[src/rtl/process_pkg.sv]
// Shared definitions for the process register-file unit and its command issuer:
// opcode encoding, issuer FSM state encoding and default operand widths.
package process_pkg;

  localparam int PKG_ADDR_W = 5;
  localparam int PKG_DATA_W = 16;

  localparam logic [2:0] OP_NOP_WR   = 3'b000;
  localparam logic [2:0] OP_RD1      = 3'b001;
  localparam logic [2:0] OP_RD12     = 3'b010;
  localparam logic [2:0] OP_WR_RD1   = 3'b011;
  localparam logic [2:0] OP_WR_RD12  = 3'b100;
  localparam logic [2:0] OP_RD1_WR   = 3'b101;
  localparam logic [2:0] OP_RD1_ALT  = 3'b110;
  localparam logic [2:0] OP_WR_RD2   = 3'b111;

  localparam logic [1:0] ST_IDLE    = 2'd0;
  localparam logic [1:0] ST_ISSUE   = 2'd1;
  localparam logic [1:0] ST_WAIT    = 2'd2;
  localparam logic [1:0] ST_CAPTURE = 2'd3;

endpackage

[src/rtl/process_issuer_cmd_fifo.sv]
// Synchronous command FIFO: power-of-two depth, naturally wrapping pointers,
// count one bit wider than the pointers so full and empty are distinct.
module cmd_fifo #(
  parameter int DEPTH = 8,
  parameter int WIDTH = 34
) (
  input  logic             clk,
  input  logic             rst,
  input  logic             push_i,
  input  logic             pop_i,
  input  logic [WIDTH-1:0] wdata_i,
  output logic [WIDTH-1:0] rdata_o,
  output logic             full_o,
  output logic             empty_o
);

  localparam int PTR_W = $clog2(DEPTH);

  logic [WIDTH-1:0] mem_q [DEPTH];
  logic [PTR_W-1:0] wr_ptr_q;
  logic [PTR_W-1:0] rd_ptr_q;
  logic [PTR_W:0]   count_q;
  logic             do_push;
  logic             do_pop;

  assign full_o  = (count_q == (PTR_W + 1)'(DEPTH));
  assign empty_o = (count_q == '0);
  assign do_push = push_i && !full_o;
  assign do_pop  = pop_i && !empty_o;
  assign rdata_o = mem_q[rd_ptr_q];

  always_ff @(posedge clk) begin
    if (rst) begin
      wr_ptr_q <= '0;
      rd_ptr_q <= '0;
      count_q  <= '0;
    end else begin
      if (do_push) wr_ptr_q <= wr_ptr_q + 1'b1;
      if (do_pop)  rd_ptr_q <= rd_ptr_q + 1'b1;
      case ({do_push, do_pop})
        2'b10:   count_q <= count_q + 1'b1;
        2'b01:   count_q <= count_q - 1'b1;
        default: ;
      endcase
    end
  end

  // Storage carries no reset; only pointers and count define occupancy.
  always_ff @(posedge clk) begin
    if (do_push) mem_q[wr_ptr_q] <= wdata_i;
  end

endmodule

[src/rtl/process_issuer.sv]
// Command issuer for the process unit: FIFO-buffered commands, held operands, done-edge capture.
// Optional WAIT watchdog compiled in with PROCESS_ISSUER_WATCHDOG_EN.
module process_issuer
  import process_pkg::*;
#(
  parameter int DEPTH   = 8,
  parameter int ADDR_W  = PKG_ADDR_W,
  parameter int DATA_W  = PKG_DATA_W,
  parameter int TIMEOUT = 255
) (
  input  logic                     clk,
  input  logic                     rst,
  input  logic                     cmd_valid,
  output logic                     cmd_ready,
  input  logic [2:0]               cmd_op,
  input  logic [ADDR_W-1:0]        cmd_adr1,
  input  logic [ADDR_W-1:0]        cmd_adr2,
  input  logic [ADDR_W-1:0]        cmd_wadr,
  input  logic signed [DATA_W-1:0] cmd_data,
  output logic [2:0]               instruction,
  output logic [ADDR_W-1:0]        input_adr1,
  output logic [ADDR_W-1:0]        input_adr2,
  output logic [ADDR_W-1:0]        write_adr,
  output logic signed [DATA_W-1:0] data,
  input  logic                     done,
  input  logic signed [DATA_W-1:0] read1,
  input  logic signed [DATA_W-1:0] read2,
  output logic                     res_valid,
  output logic [2:0]               res_op,
  output logic signed [DATA_W-1:0] res_val1,
  output logic signed [DATA_W-1:0] res_val2,
  output logic                     busy,
  output logic                     err_timeout
);

  localparam int CMD_W = 3 + 3 * ADDR_W + DATA_W;

  if (DEPTH < 2 || (DEPTH & (DEPTH - 1)) != 0 || TIMEOUT < 1) begin : g_param_check
    $error("process_issuer: DEPTH must be a power of two >= 2 and TIMEOUT >= 1");
  end

  typedef struct packed {
    logic [2:0]        op;
    logic [ADDR_W-1:0] adr1;
    logic [ADDR_W-1:0] adr2;
    logic [ADDR_W-1:0] wadr;
    logic [DATA_W-1:0] data;
  } cmd_t;

  logic [CMD_W-1:0]         fifo_wdata;
  logic [CMD_W-1:0]         fifo_rdata;
  logic                     fifo_full;
  logic                     fifo_empty;
  cmd_t                     head;
  logic [1:0]               state_q, state_d;
  logic                     pop;
  logic                     capture;
  logic                     done_q;
  logic                     done_edge;
  logic                     res_valid_q;
  logic [2:0]               instr_q, res_op_q;
  logic [ADDR_W-1:0]        adr1_q, adr2_q, wadr_q;
  logic signed [DATA_W-1:0] data_q, res_val1_q, res_val2_q;
`ifdef PROCESS_ISSUER_WATCHDOG_EN
  localparam int WD_W = $clog2(TIMEOUT + 1);
  logic [WD_W-1:0]          wd_cnt_q;
  logic                     wd_expired;
  logic                     err_q;
`endif

  assign fifo_wdata = {cmd_op, cmd_adr1, cmd_adr2, cmd_wadr, cmd_data};
  assign head       = fifo_rdata;

  cmd_fifo #(
    .DEPTH (DEPTH),
    .WIDTH (CMD_W)
  ) u_cmd_fifo (
    .clk     (clk),
    .rst     (rst),
    .push_i  (cmd_valid),
    .pop_i   (pop),
    .wdata_i (fifo_wdata),
    .rdata_o (fifo_rdata),
    .full_o  (fifo_full),
    .empty_o (fifo_empty)
  );

  // A done already high on WAIT entry is not a completion: only a fresh rise counts.
  assign done_edge = done && !done_q;

  always_comb begin
    state_d = state_q;
    pop     = 1'b0;
    capture = 1'b0;
`ifdef PROCESS_ISSUER_WATCHDOG_EN
    wd_expired = 1'b0;
`endif
    case (state_q)
      ST_IDLE: begin
        if (!fifo_empty) begin
          pop     = 1'b1;
          state_d = ST_ISSUE;
        end
      end
      ST_ISSUE: state_d = ST_WAIT;
      ST_WAIT: begin
        if (done_edge) begin
          capture = 1'b1;
          state_d = ST_CAPTURE;
        end
`ifdef PROCESS_ISSUER_WATCHDOG_EN
        else if (wd_cnt_q == WD_W'(TIMEOUT - 1)) begin
          wd_expired = 1'b1;
          state_d    = ST_IDLE;
        end
`endif
      end
      ST_CAPTURE: state_d = ST_IDLE;
      default:    state_d = ST_IDLE;
    endcase
  end

  always_ff @(posedge clk) begin
    if (rst) begin
      state_q     <= ST_IDLE;
      done_q      <= 1'b0;
      res_valid_q <= 1'b0;
      instr_q     <= OP_NOP_WR;
      adr1_q      <= '0;
      adr2_q      <= '0;
      wadr_q      <= '0;
      data_q      <= '0;
      res_op_q    <= '0;
      res_val1_q  <= '0;
      res_val2_q  <= '0;
    end else begin
      state_q     <= state_d;
      done_q      <= done;
      res_valid_q <= (state_q == ST_CAPTURE);
      if (pop) begin
        instr_q <= head.op;
        adr1_q  <= head.adr1;
        adr2_q  <= head.adr2;
        wadr_q  <= head.wadr;
        data_q  <= head.data;
      end
      if (capture) begin
        res_op_q   <= instr_q;
        res_val1_q <= read1;
        res_val2_q <= read2;
      end
    end
  end

`ifdef PROCESS_ISSUER_WATCHDOG_EN
  always_ff @(posedge clk) begin
    if (rst) begin
      wd_cnt_q <= '0;
      err_q    <= 1'b0;
    end else begin
      if (state_q == ST_ISSUE)     wd_cnt_q <= '0;
      else if (state_q == ST_WAIT) wd_cnt_q <= wd_cnt_q + 1'b1;
      if (wd_expired) err_q <= 1'b1;
    end
  end
  assign err_timeout = err_q;
`else
  assign err_timeout = 1'b0;
`endif

  assign cmd_ready   = !fifo_full;
  assign busy        = (state_q != ST_IDLE) || !fifo_empty;
  assign instruction = instr_q;
  assign input_adr1  = adr1_q;
  assign input_adr2  = adr2_q;
  assign write_adr   = wadr_q;
  assign data        = data_q;
  assign res_valid   = res_valid_q;
  assign res_op      = res_op_q;
  assign res_val1    = res_val1_q;
  assign res_val2    = res_val2_q;

endmodule

[config.mk]
export PLATFORM = asap7
export DESIGN_NAME = process_issuer
export DESIGN_NICKNAME = d
export VERILOG_FILES = /design/src/rtl/process_pkg.sv /design/src/rtl/process_issuer_cmd_fifo.sv /design/src/rtl/process_issuer.sv
export SDC_FILE = /design/constraint.sdc
export NUM_CORES = 1
export LEC_CHECK = 0
export BUFFER_PORTS_ARGS = -buffer_cell BUFx2_ASAP7_75t_R
export CORE_MARGIN = 1.2
export CORE_UTILIZATION = 65
export CORNER = BC
export CTS_CLUSTER_DIAMETER = 15
export DETAILED_ROUTE_END_ITERATION = 6
export GPL_ROUTABILITY_DRIVEN = 0
export PLACE_DENSITY = 0.87
export SLEW_MARGIN = 15
export SYNTH_ARGS = -nofsm -noshare
export SYNTH_HDL_FRONTEND = slang
export SYNTH_SLANG_ARGS = --single-unit
export TNS_END_PERCENT = 20
[constraint.sdc]
# times in ps, capacitances in fF
create_clock -name clk -period 700 [get_ports clk]
set_clock_uncertainty 15 [all_clocks]
set_input_delay 140 -clock clk [delete_from_list [all_inputs] [get_ports clk]]
set_output_delay 140 -clock clk [all_outputs]
set_load 0.5 [all_outputs]
==> impl_metrics.tcl, run 1 <==
set metrics [dict create \
    drive_above_1_share 0.257 \
    slew_headroom 0.165 \
    worstHoldEndpoint "input_adr2[2]$_SDFFE_PP0P_" \
    worstSetupPathType "reg -> reg" \
    portBuffers 141 \
    grt_pass1_wl_um 6240 \
    avgSynthCellArea_um2 0.134 \
    yosysWarnings 1 \
    multi_input_area_um2 101 \
    power.density_nw_per_um2 13800 \
    clockBufferDepth 3 \
    cts_hold_buf 0 \
    ys_ff_latch 355 \
    grt_pass1_vias 13100 \
    yosys-top-cells-area "DFFHQNx1, NOR2x1, NAND2x1" \
    numCtsBuffers 40 \
    worstHoldStart "input_adr2[2]$_SDFFE_PP0P_" \
    syn_nets 1758 \
    postCtsSetupBuffers 0 \
    grt_overflow 0 \
    power.leakage_uw 0.148 \
    cts.repair.resized 0 \
    seqCellArea_um2 104 \
    worstPathMaxFanout 106 \
    initial_core_util 0.662 \
    slew_viol_final 0 \
    drt-initial-drc-count 321 \
    critPathRequiredTime_ps 752 \
    area_growth_pct 4.47 \
    post-route-period-util 0.553 \
    startpoint_type "flip-flop" \
    netlist_instances 1687 \
    root_buffer "BUFx4" \
    rsz0062_at_grt "false" \
    fp.dieW_um 21.0 \
    timing.rr.start "u_cmd_fifo.rd_ptr_q[0]$_SDFFE_PP0P_" \
    netlist_area_um2 226 \
    fmax_mhz 2580 \
    routed_wl_um 3910 \
    post_drt_wl_per_cell_um 2.04 \
    die_h_um 21.0 \
    drc 0 \
    boundaryPins 143 \
    dieArea_um2 443 \
    drtAntennaViolNets 0 \
    n_antenna_cell 0 \
    max_cap_violations 0 \
    setup_viol 0 \
    vdd_drop_max_uv 3610 \
    track_usage 0.105 \
    nFillCells 1752 \
    dr.pass1.iters 4 \
    dr_total_vias 14100 \
    utilization 0.692 \
    htree_levels 2 \
    r2r-end "input_adr2[4]$_SDFFE_PP0P_" \
    fin_cells 1913 \
    hold_violations 0 \
    fin_tns_setup_ps 0 \
    finalCriticalPeriod_ps 387 \
    synth.yosys.seq_area_share 0.459 \
    grt_max_degree 107 \
    finalNetCount 1816 \
    rr_worst_depth 6 \
    cts_tree "built" \
    dp_cells 1839 \
    vias_per_cell 7.39 \
    synth_cell_types 30 \
    worstSkewPairLatency_ps 72 \
    synth_top_area_share 0.459 \
    arrival_ps 439 \
    endpoint_kind "flip-flop" \
    outcome "completed" \
    row_count 68 \
    r2r_slack_ps 313 \
    worst_slew_pin_slew_ps 267 \
    core_area_um2 341 \
    dp_hpwl_um 2360 \
    min_path_cells 2 \
    cts.sinks 355 \
    hold_path_class "reg -> reg" \
    yosysTopAreaCell "DFFHQNx1" \
    clk_pin_slew_ps 12 \
]
==> power by group <==
part	internal (uW)	switching, uW	leakage, uW	total (uW)
Clock	344	269	0.00828	612
Sequential	1310	246	0.0524	1550
Combinational	618	473	0.0868	1090
==> registers in the layout, summed over array words and instances (netlist names) <==
register	cells
res_valid	1
res_val1	16
instruction	3
u_cmd_fifo.rd_ptr_q	3
u_cmd_fifo.wr_ptr_q	3
input_adr2	5
res_op	3
u_cmd_fifo.count_q	4
res_val2	16
u_cmd_fifo.mem_q	272
done_q	1
state_q	2
data	16
write_adr	5
input_adr1	5
==> cells by family after synthesis <==
logic type / count (synthesis) / share of synthesized area
AND/OR/NAND/NOR: 583 / 0.228
buffers and inverters: 281 / 0.0955
other: 1 / 0.000194
flip-flops: 355 / 0.459
AO/OA/AOI/OAI: 458 / 0.212
XOR/XNOR: 8 / 0.00568
adder cells (fa/ha/maj): 1 / 0.000904
==> cell usage in the layout, fill, tap and decap left out, types with 11 or more instances in the layout <==
master      n
AND2x2     11
BUFx8      36
BUFx2     156
DFFHQNx1  354
NAND2x1   243
AO22x1     35
AO33x2     34
OR3x1      37
NOR2x1    277
AO21x2     61
INVx1     151
AO21x1    214
BUFx4f     14
OA211x2   106
==> synthesized netlist by cell type <==
| master | n |
|---|---|
| AO21x2 | 61 |
| BUFx6f | 30 |
| OA211x2 | 106 |
| INVx2 | 1 |
| XOR2x2 | 2 |
| NOR3x1 | 1 |
| NAND2x1 | 243 |
| AO33x2 | 34 |
| NOR2x1 | 277 |
| BUFx2 | 54 |
| AOI21x1 | 1 |
| FAx1 | 1 |
| AOI211x1 | 1 |
| OR3x1 | 38 |
| DFFHQNx1 | 355 |
| BUFx4f | 7 |
| AND3x1 | 6 |
| TIELOx1 | 1 |
| OA21x2 | 5 |
| AO21x1 | 214 |
| AND2x2 | 11 |
| OR4x1 | 1 |
| AND4x1 | 5 |
| AO22x1 | 35 |
| XNOR2x2 | 6 |
| BUFx3 | 24 |
| NAND3x2 | 1 |
| OAI21x1 | 1 |
| INVx1 | 151 |
| BUFx12f | 14 |
==> through the flow <==
step	hold slack (ps)	instance area (um^2)	power [uW]	setup slack [ps]
2_1_floorplan	29.3	226	2530	389
3_3_place_gp	30.1	226	2640	308
3_5_place_dp	30.2	226	2660	307
4_1_cts	31.0	236	3260	310
5_1_grt	31.9	236	3350	300
6_report	30.7	236	3250	313
==> layer usage <==
metal	track usage	share of wire	routed length, um
M5	0.0300	0.043	167
M2	0.243	0.38	1480
M6	0	0	0
M4	0.0218	0.096	376
M7	0	0	0
M3	0.217	0.48	1880
==> worst max-delay path by stage <==
| stage | startpoint | end | slack [ps] | cells after the start |
|---|---|---|---|---|
| finish | u_cmd_fifo.rd_ptr_q[0]$_SDFFE_PP0P_ | input_adr2[4]$_SDFFE_PP0P_ | 313 | 6 |
| global route | u_cmd_fifo.rd_ptr_q[0]$_SDFFE_PP0P_ | input_adr2[4]$_SDFFE_PP0P_ | 300 | 6 |
| CTS | u_cmd_fifo.rd_ptr_q[0]$_SDFFE_PP0P_ | input_adr2[4]$_SDFFE_PP0P_ | 310 | 6 |
| detailed placement | u_cmd_fifo.rd_ptr_q[0]$_SDFFE_PP0P_ | input_adr1[3]$_SDFFE_PP0P_ | 307 | 6 |
| global placement | u_cmd_fifo.rd_ptr_q[0]$_SDFFE_PP0P_ | input_adr1[3]$_SDFFE_PP0P_ | 308 | 6 |
| floorplan | cmd_valid | u_cmd_fifo.count_q[2]$_SDFFE_PP0P_ | 389 | 8 |
==> worst max-delay path: stages (launching register included) <==
cell	delay [ps]
DFFHQNx3	102
INVx4	108
BUFx3	61
NAND2x1	10
AO33x2	30
OR3x1	20
AO22x1	18
==> cell type report <==
type                    instances  share of cell area
clock inverters                 2            0.000618
tie cells                       1            0.000185
flip-flops and latches        355               0.439
well taps                     136              0.0168
clock buffers                  72              0.0424
multi-input cells            1050               0.427
repair buffers                145              0.0453
inverters                     152              0.0284
Note: power is estimated with default switching activity, not from simulation.
==> run 2: changes to the inputs <==
- CORE_UTILIZATION: 65 -> 54
- PLACE_DENSITY: 0.87 -> 0.78
- clock period: 700 -> 355 ps (I/O delays scaled with it)
==> run 2 against run 1 <==
Effect of this change:
- hold slack got worse by 26 ps
- sequential power increased by 95%
- first-iteration DRC count increased by 17%
- highest routed layer unchanged
- die area increased by 18%
==> impl_metrics.tcl, run 2 (synthesis results as in run 1) <==
set metrics [dict create \
    slew_viol_final 0 \
    clk_pin_slew_ps 12 \
    intPower_uw 4460 \
    largest_reg_flops 272 \
    setup_viol 0 \
    max_cap_violations 0 \
    area_growth_pct 7.94 \
    power.density_nw_per_um2 26400 \
    cts.sinks 355 \
    finalCriticalPeriod_ps 288 \
    total_power_uw 6420 \
    finalNetCount 1904 \
    startpoint_type "flip-flop" \
    dr_total_vias 14400 \
    row_count 75 \
    htree_levels 2 \
    root_buffer "BUFx4" \
    hold_violations 0 \
    pwr-share-clk 0.186 \
    core_area_um2 412 \
    place_area_um2 230 \
    worst_slew_pin_slew_ps 230 \
    cts.repair.resized 0 \
    rsz0062_at_grt "false" \
    critPathRequiredTime_ps 406 \
    drt-initial-drc-count 374 \
    clockBufferDepth 3 \
    utilization 0.591 \
    final_common_cell "DFFHQNx1" \
    drc 0 \
    layout_setup_ws_ps 67.0 \
    fmax_mhz 3470 \
    swShare 0.306 \
    dieArea_um2 522 \
    seqCellArea_um2 104 \
    nFillCells 2052 \
    drive_above_1_share 0.291 \
    vias_per_cell 7.16 \
    fin_area_um2 244 \
    drtAntennaViolNets 0 \
    n_antenna_cell 0 \
    seqPwrFrac 0.471 \
    multi_input_area_um2 101 \
    dp_hpwl_um 2560 \
    hold_path_class "in -> reg" \
    post_drt_wl_per_cell_um 2.04 \
    top_register "u_cmd_fifo.mem_q" \
    endpoint_kind "flip-flop" \
    routed_wl_um 4100 \
    initial_core_util 0.548 \
    cts_tree "built" \
    portBuffers 141 \
    cts_hold_buf 43 \
    vdd_drop_max_uv 8140 \
    worstSkewPairLatency_ps 75 \
    post-route-period-util 0.811 \
    grt_overflow 0 \
    boundaryPins 143 \
    post-place-ws_ps 63.1 \
    grt_pass1_wl_um 6550 \
    mostFrequentLayoutCells "DFFHQNx1, NOR2x1, NAND2x1" \
    worstPathMaxFanout 9 \
    fin_tns_setup_ps 0 \
    power_switching_uw 1960 \
    worstSetupPathType "reg -> reg" \
    dr.pass1.iters 4 \
    grt_pass1_vias 13300 \
    die_h_um 22.8 \
    track_usage 0.0932 \
    grt_max_degree 113 \
    slew_headroom 0.283 \
    postCtsSetupBuffers 0 \
    comb_power_share 0.343 \
    numCtsBuffers 41 \
    arrival_ps 339 \
    power.leakage_uw 0.154 \
    outcome "completed" \
    fp.dieW_um 22.8 \
]
==> run 2: cell type report <==
type                       count  area share
tie                            1    0.000179
multi-input combinational   1050       0.413
tap                          150      0.0179
sequential                   355       0.425
clock inverter                 1    0.000299
inverter                     152      0.0275
timing repair buffer         232      0.0752
clock buffer                  72      0.0405
==> run 2: metal layers <==
metal	wire [um]	track usage	vias up
M1	-	-	5855
M2	1630	0.216	7673
M3	1980	0.188	708
M4	309	0.0196	178
M5	185	0.0314	0
M6	0	0	0
M7	0	0	-
==> run 2: power groups by stage <==
stage / Combinational, uW / Sequential, uW / Clock [uW]
6_report: 2200 / 3030 / 1200
3_5_place_dp: 2180 / 3070 / 0
2_1_floorplan: 1950 / 3040 / 0
3_3_place_gp: 2160 / 3070 / 0
4_1_cts: 2200 / 3030 / 1210
5_1_grt: 2320 / 3060 / 1250
==> run 2: path summary, 6_finish.rpt <==
kind | from | end | slack, ps | cells after the start
worst max-delay path | u_cmd_fifo.count_q[1]$_SDFFE_PP0P_ | u_cmd_fifo.count_q[2]$_SDFFE_PP0P_ | 67 | 9
worst min-delay path | cmd_adr2[3] | u_cmd_fifo.mem_q[6][24]$_DFFE_PP_ | 5 | 2
worst max register to register | u_cmd_fifo.count_q[1]$_SDFFE_PP0P_ | u_cmd_fifo.count_q[2]$_SDFFE_PP0P_ | 67 | 9
worst min register to register | input_adr1[1]$_SDFFE_PP0P_ | input_adr1[1]$_SDFFE_PP0P_ | 31 | 2
==> run 2: worst max-delay path, cell delays in order (launching register included) <==
cell and delay (ps):
DFFHQNx1 55, AND3x1 36, AO21x1 39, NOR2x1 20
FAx1 20, INVx1 13, OA211x2 27, AO22x1 20
XNOR2x2 20, AND2x2 14
==> run 2: per-stage QoR <==
| stage | std cells | hold slack [ps] |
|---|---|---|
| floorplan | 1687 | 29.3 |
| global placement | 1882 | 30.1 |
| detailed placement | 1882 | 29.9 |
| CTS | 1998 | 0.0238 |
| global route | 2013 | 0.110 |
| finish | 2013 | 4.91 |
==> run 3: changes to the inputs <==
- ABC_AREA: not set -> 1
- CORE_UTILIZATION: 54 -> 55
- PLACE_DENSITY: 0.78 -> 0.79
- clock period: 355 -> 260 ps (I/O delays scaled with it)
==> run 3 against run 2 <==
Effect of this change:
- design area grew 13%
- largest cell class is now multi-input combinational cells
- first-iteration DRC count decreased by 24%
- sequential share of layout area shrank 4.7 points
- fmax up 15%
- final cell count grew 15%
- highest routed layer is now M6
- clock-buffer cell count shrank 3
- synthesized cell count increased by 12%
- global-route usage increased by 1.0 points
- die area rose by 6.0%
- critical path depth decreased by 2
- combinational power rose by 75%
- sequential power increased by 18%
==> impl_metrics.tcl, run 3 <==
set metrics [dict create \
    crit_family "simple AND/OR/NAND/NOR gates" \
    synth_cell_types 27 \
    cts.sinks 355 \
    arrival_ps 300 \
    synth-async-reset-ratio 0 \
    htree_levels 2 \
    hold_violations 0 \
    utilization 0.626 \
    yosysMostFrequentCell "DFFHQNx1" \
    grt_max_degree 49 \
    yosys.area_share.simple 0.189 \
    boundaryPins 143 \
    syn_nets 1954 \
    ys_ff_latch 355 \
    grt_pass1_wl_um 7670 \
    synth.yosys.seq_area_share 0.422 \
    synth.top_cells.by_count "DFFHQNx1, NAND2x1, OA21x2" \
    rr_worst_depth 7 \
    worstSetupPathType "reg -> reg" \
    synth_top_area_share 0.422 \
    post_drt_wl_per_cell_um 2.07 \
    largest_reg_flops 272 \
    yosys-top-cells-area "DFFHQNx1, NAND2x1, OA21x2" \
    netlist_instances 1883 \
    critical_path.cell_chain "INVx2 > NAND2x1 > OAI21x1 > NOR2x2 > NAND2x2 > BUFx6f > OA21x2" \
    slew_headroom 0.601 \
    synth_comb_area_leader "compound AO/OA/AOI/OAI gates" \
    yosysTopAreaCell "DFFHQNx1" \
    final_common_cell "DFFHQNx1" \
    r2r-end "u_cmd_fifo.mem_q[0][24]$_DFFE_PP_" \
    intPower_uw 5800 \
    timing.rr.start "u_cmd_fifo.count_q[3]$_SDFFE_PP0P_" \
    crit_path_max_incr_delay_ps 46 \
    fp.dieW_um 23.5 \
    portBuffers 141 \
    max_cap_violations 0 \
    avgSynthCellArea_um2 0.130 \
    endpoint_kind "flip-flop" \
    routed_wl_um 4800 \
    worstPathMaxFanout 30 \
    vdd_drop_max_uv 23100 \
    initial_core_util 0.561 \
    core_area_um2 438 \
    synth_compound_area_frac 0.298 \
    synthFlopType "DFFHQNx1" \
    seqPwrFrac 0.393 \
    finalNetCount 2206 \
    row_count 77 \
    yosysWarnings 1 \
    drt-initial-drc-count 284 \
    numCtsBuffers 41 \
    clockBufferDepth 3 \
    mostFrequentLayoutCells "DFFHQNx1, NAND2x1, BUFx2" \
    slowest_stage "DFFHQNx1" \
    dr_total_vias 16400 \
    n_antenna_cell 0 \
    comb_power_share 0.424 \
    pwr-share-clk 0.183 \
    power_switching_uw 3300 \
    min_path_cells 4 \
    critPathBufInv 2 \
    dieArea_um2 553 \
    root_buffer "BUFx4" \
    rsz0062_at_grt "false" \
    slew_viol_final 0 \
    finalCriticalPeriod_ps 251 \
    grt_pass1_vias 15300 \
    grt_overflow 0 \
    critPathRequiredTime_ps 309 \
    post-route-period-util 0.967 \
    dr.pass1.iters 4 \
    synth-xor-area-share 0.000653 \
    power.leakage_uw 0.172 \
    top_register "u_cmd_fifo.mem_q" \
    worstHoldEndpoint "res_val2[8]$_SDFFE_PP0P_" \
    drc 0 \
    drtAntennaViolNets 0 \
    netlist_area_um2 245 \
    drive_above_1_share 0.337 \
    dp_hpwl_um 3070 \
    power.density_nw_per_um2 33200 \
    startpoint_type "flip-flop" \
    track_usage 0.103 \
    hold_path_class "in -> reg" \
    setup_viol 0 \
    r2r_slack_ps 9 \
    worstSkewPairLatency_ps 76 \
    worst_slew_pin_slew_ps 128 \
    dp_cells 2100 \
    clk_pin_slew_ps 13 \
    worstHoldStart "read2[8]" \
    fmax_mhz 3980 \
    fin_cells 2317 \
    die_h_um 23.5 \
    outcome "completed" \
    area_growth_pct 11.8 \
    synthAdderAreaFrac 0.000832 \
    cts_tree "built" \
    swShare 0.362 \
    fin_tns_setup_ps 0 \
    vias_per_cell 7.09 \
    hold_slack_ps 6.21 \
]
-- run 3: through the flow --
| stage | setup WS, ps | cell area [um^2] | power [uW] |
|---|---|---|---|
| 3_3_place_gp | 17.8 | 253 | 7360 |
| 3_5_place_dp | 13.6 | 253 | 7410 |
| 4_1_cts | 0.202 | 273 | 9080 |
| 5_1_grt | 0.806 | 274 | 9390 |
| 6_report | 8.62 | 274 | 9100 |
| 2_1_floorplan | 12.0 | 245 | 6930 |
-- run 3: logic make-up (layout without fill, tap and decap cells) --
kind of cell / after synthesis / count (layout)
XOR/XNOR: 1 / 1
AO/OA/AOI/OAI: 668 / 668
buffers and inverters: 335 / 615
adder cells (fa/ha/maj): 1 / 1
flip-flops: 355 / 355
other: 1 / 1
AND/OR/NAND/NOR: 522 / 522
-- run 3: area by class of cell --
cell class              instances  area [um^2]
tie cells                       1       0.0437
multi-input cells            1192          120
flip-flops and latches        355          104
well taps                     154         4.49
repair buffers                341         27.2
inverters                     203         8.97
fillers                      2195          164
clock inverters                 2        0.146
clock buffers                  69         9.90
-- run 3: tightest hold or removal path, stage by stage --
cell     delay (ps)
BUFx2            10
BUFx2            12
BUFx2            12
OA211x2          21
-- run 3: timing repair --
item	in CTS	in global routing
hold buffers	136	5
pin swaps	0	0
setup buffers	1	4
hold endpoints to repair	254	5
setup endpoints to repair	2	5
gates cloned	0	0
gates resized for setup	2	2
-- run 3: power groups by stage --
stage / Sequential, uW / Combinational [uW] / Clock [uW]
CTS: 3580 / 3830 / 1680
detailed placement: 3650 / 3760 / 0
global route: 3610 / 4040 / 1740
global placement: 3640 / 3720 / 0
finish: 3580 / 3850 / 1670
floorplan: 3610 / 3320 / 0
-- run 3: metal layers --
| layer | track usage | wire (um) |
|---|---|---|
| M5 | 0.0223 | 148 |
| M3 | 0.212 | 2350 |
| M4 | 0.0220 | 396 |
| M7 | 0 | 0 |
| M2 | 0.247 | 1910 |
| M6 | 0 | 3 |
-- run 3: how the worst max path moves through the flow --
stage | from | end | slack (ps) | cells past startpoint
after global routing | u_cmd_fifo.count_q[1]$_SDFFE_PP0P_ | busy | 0.8 | 3
after global placement | u_cmd_fifo.count_q[2]$_SDFFE_PP0P_ | u_cmd_fifo.mem_q[3][26]$_DFFE_PP_ | 18 | 7
after floorplan | u_cmd_fifo.count_q[2]$_SDFFE_PP0P_ | u_cmd_fifo.count_q[2]$_SDFFE_PP0P_ | 12 | 11
final | u_cmd_fifo.count_q[3]$_SDFFE_PP0P_ | u_cmd_fifo.mem_q[0][24]$_DFFE_PP_ | 9 | 7
after detailed placement | u_cmd_fifo.count_q[2]$_SDFFE_PP0P_ | u_cmd_fifo.mem_q[3][22]$_DFFE_PP_ | 14 | 6
after CTS | state_q[0]$_SDFFE_PP0P_ | busy | 0.2 | 3
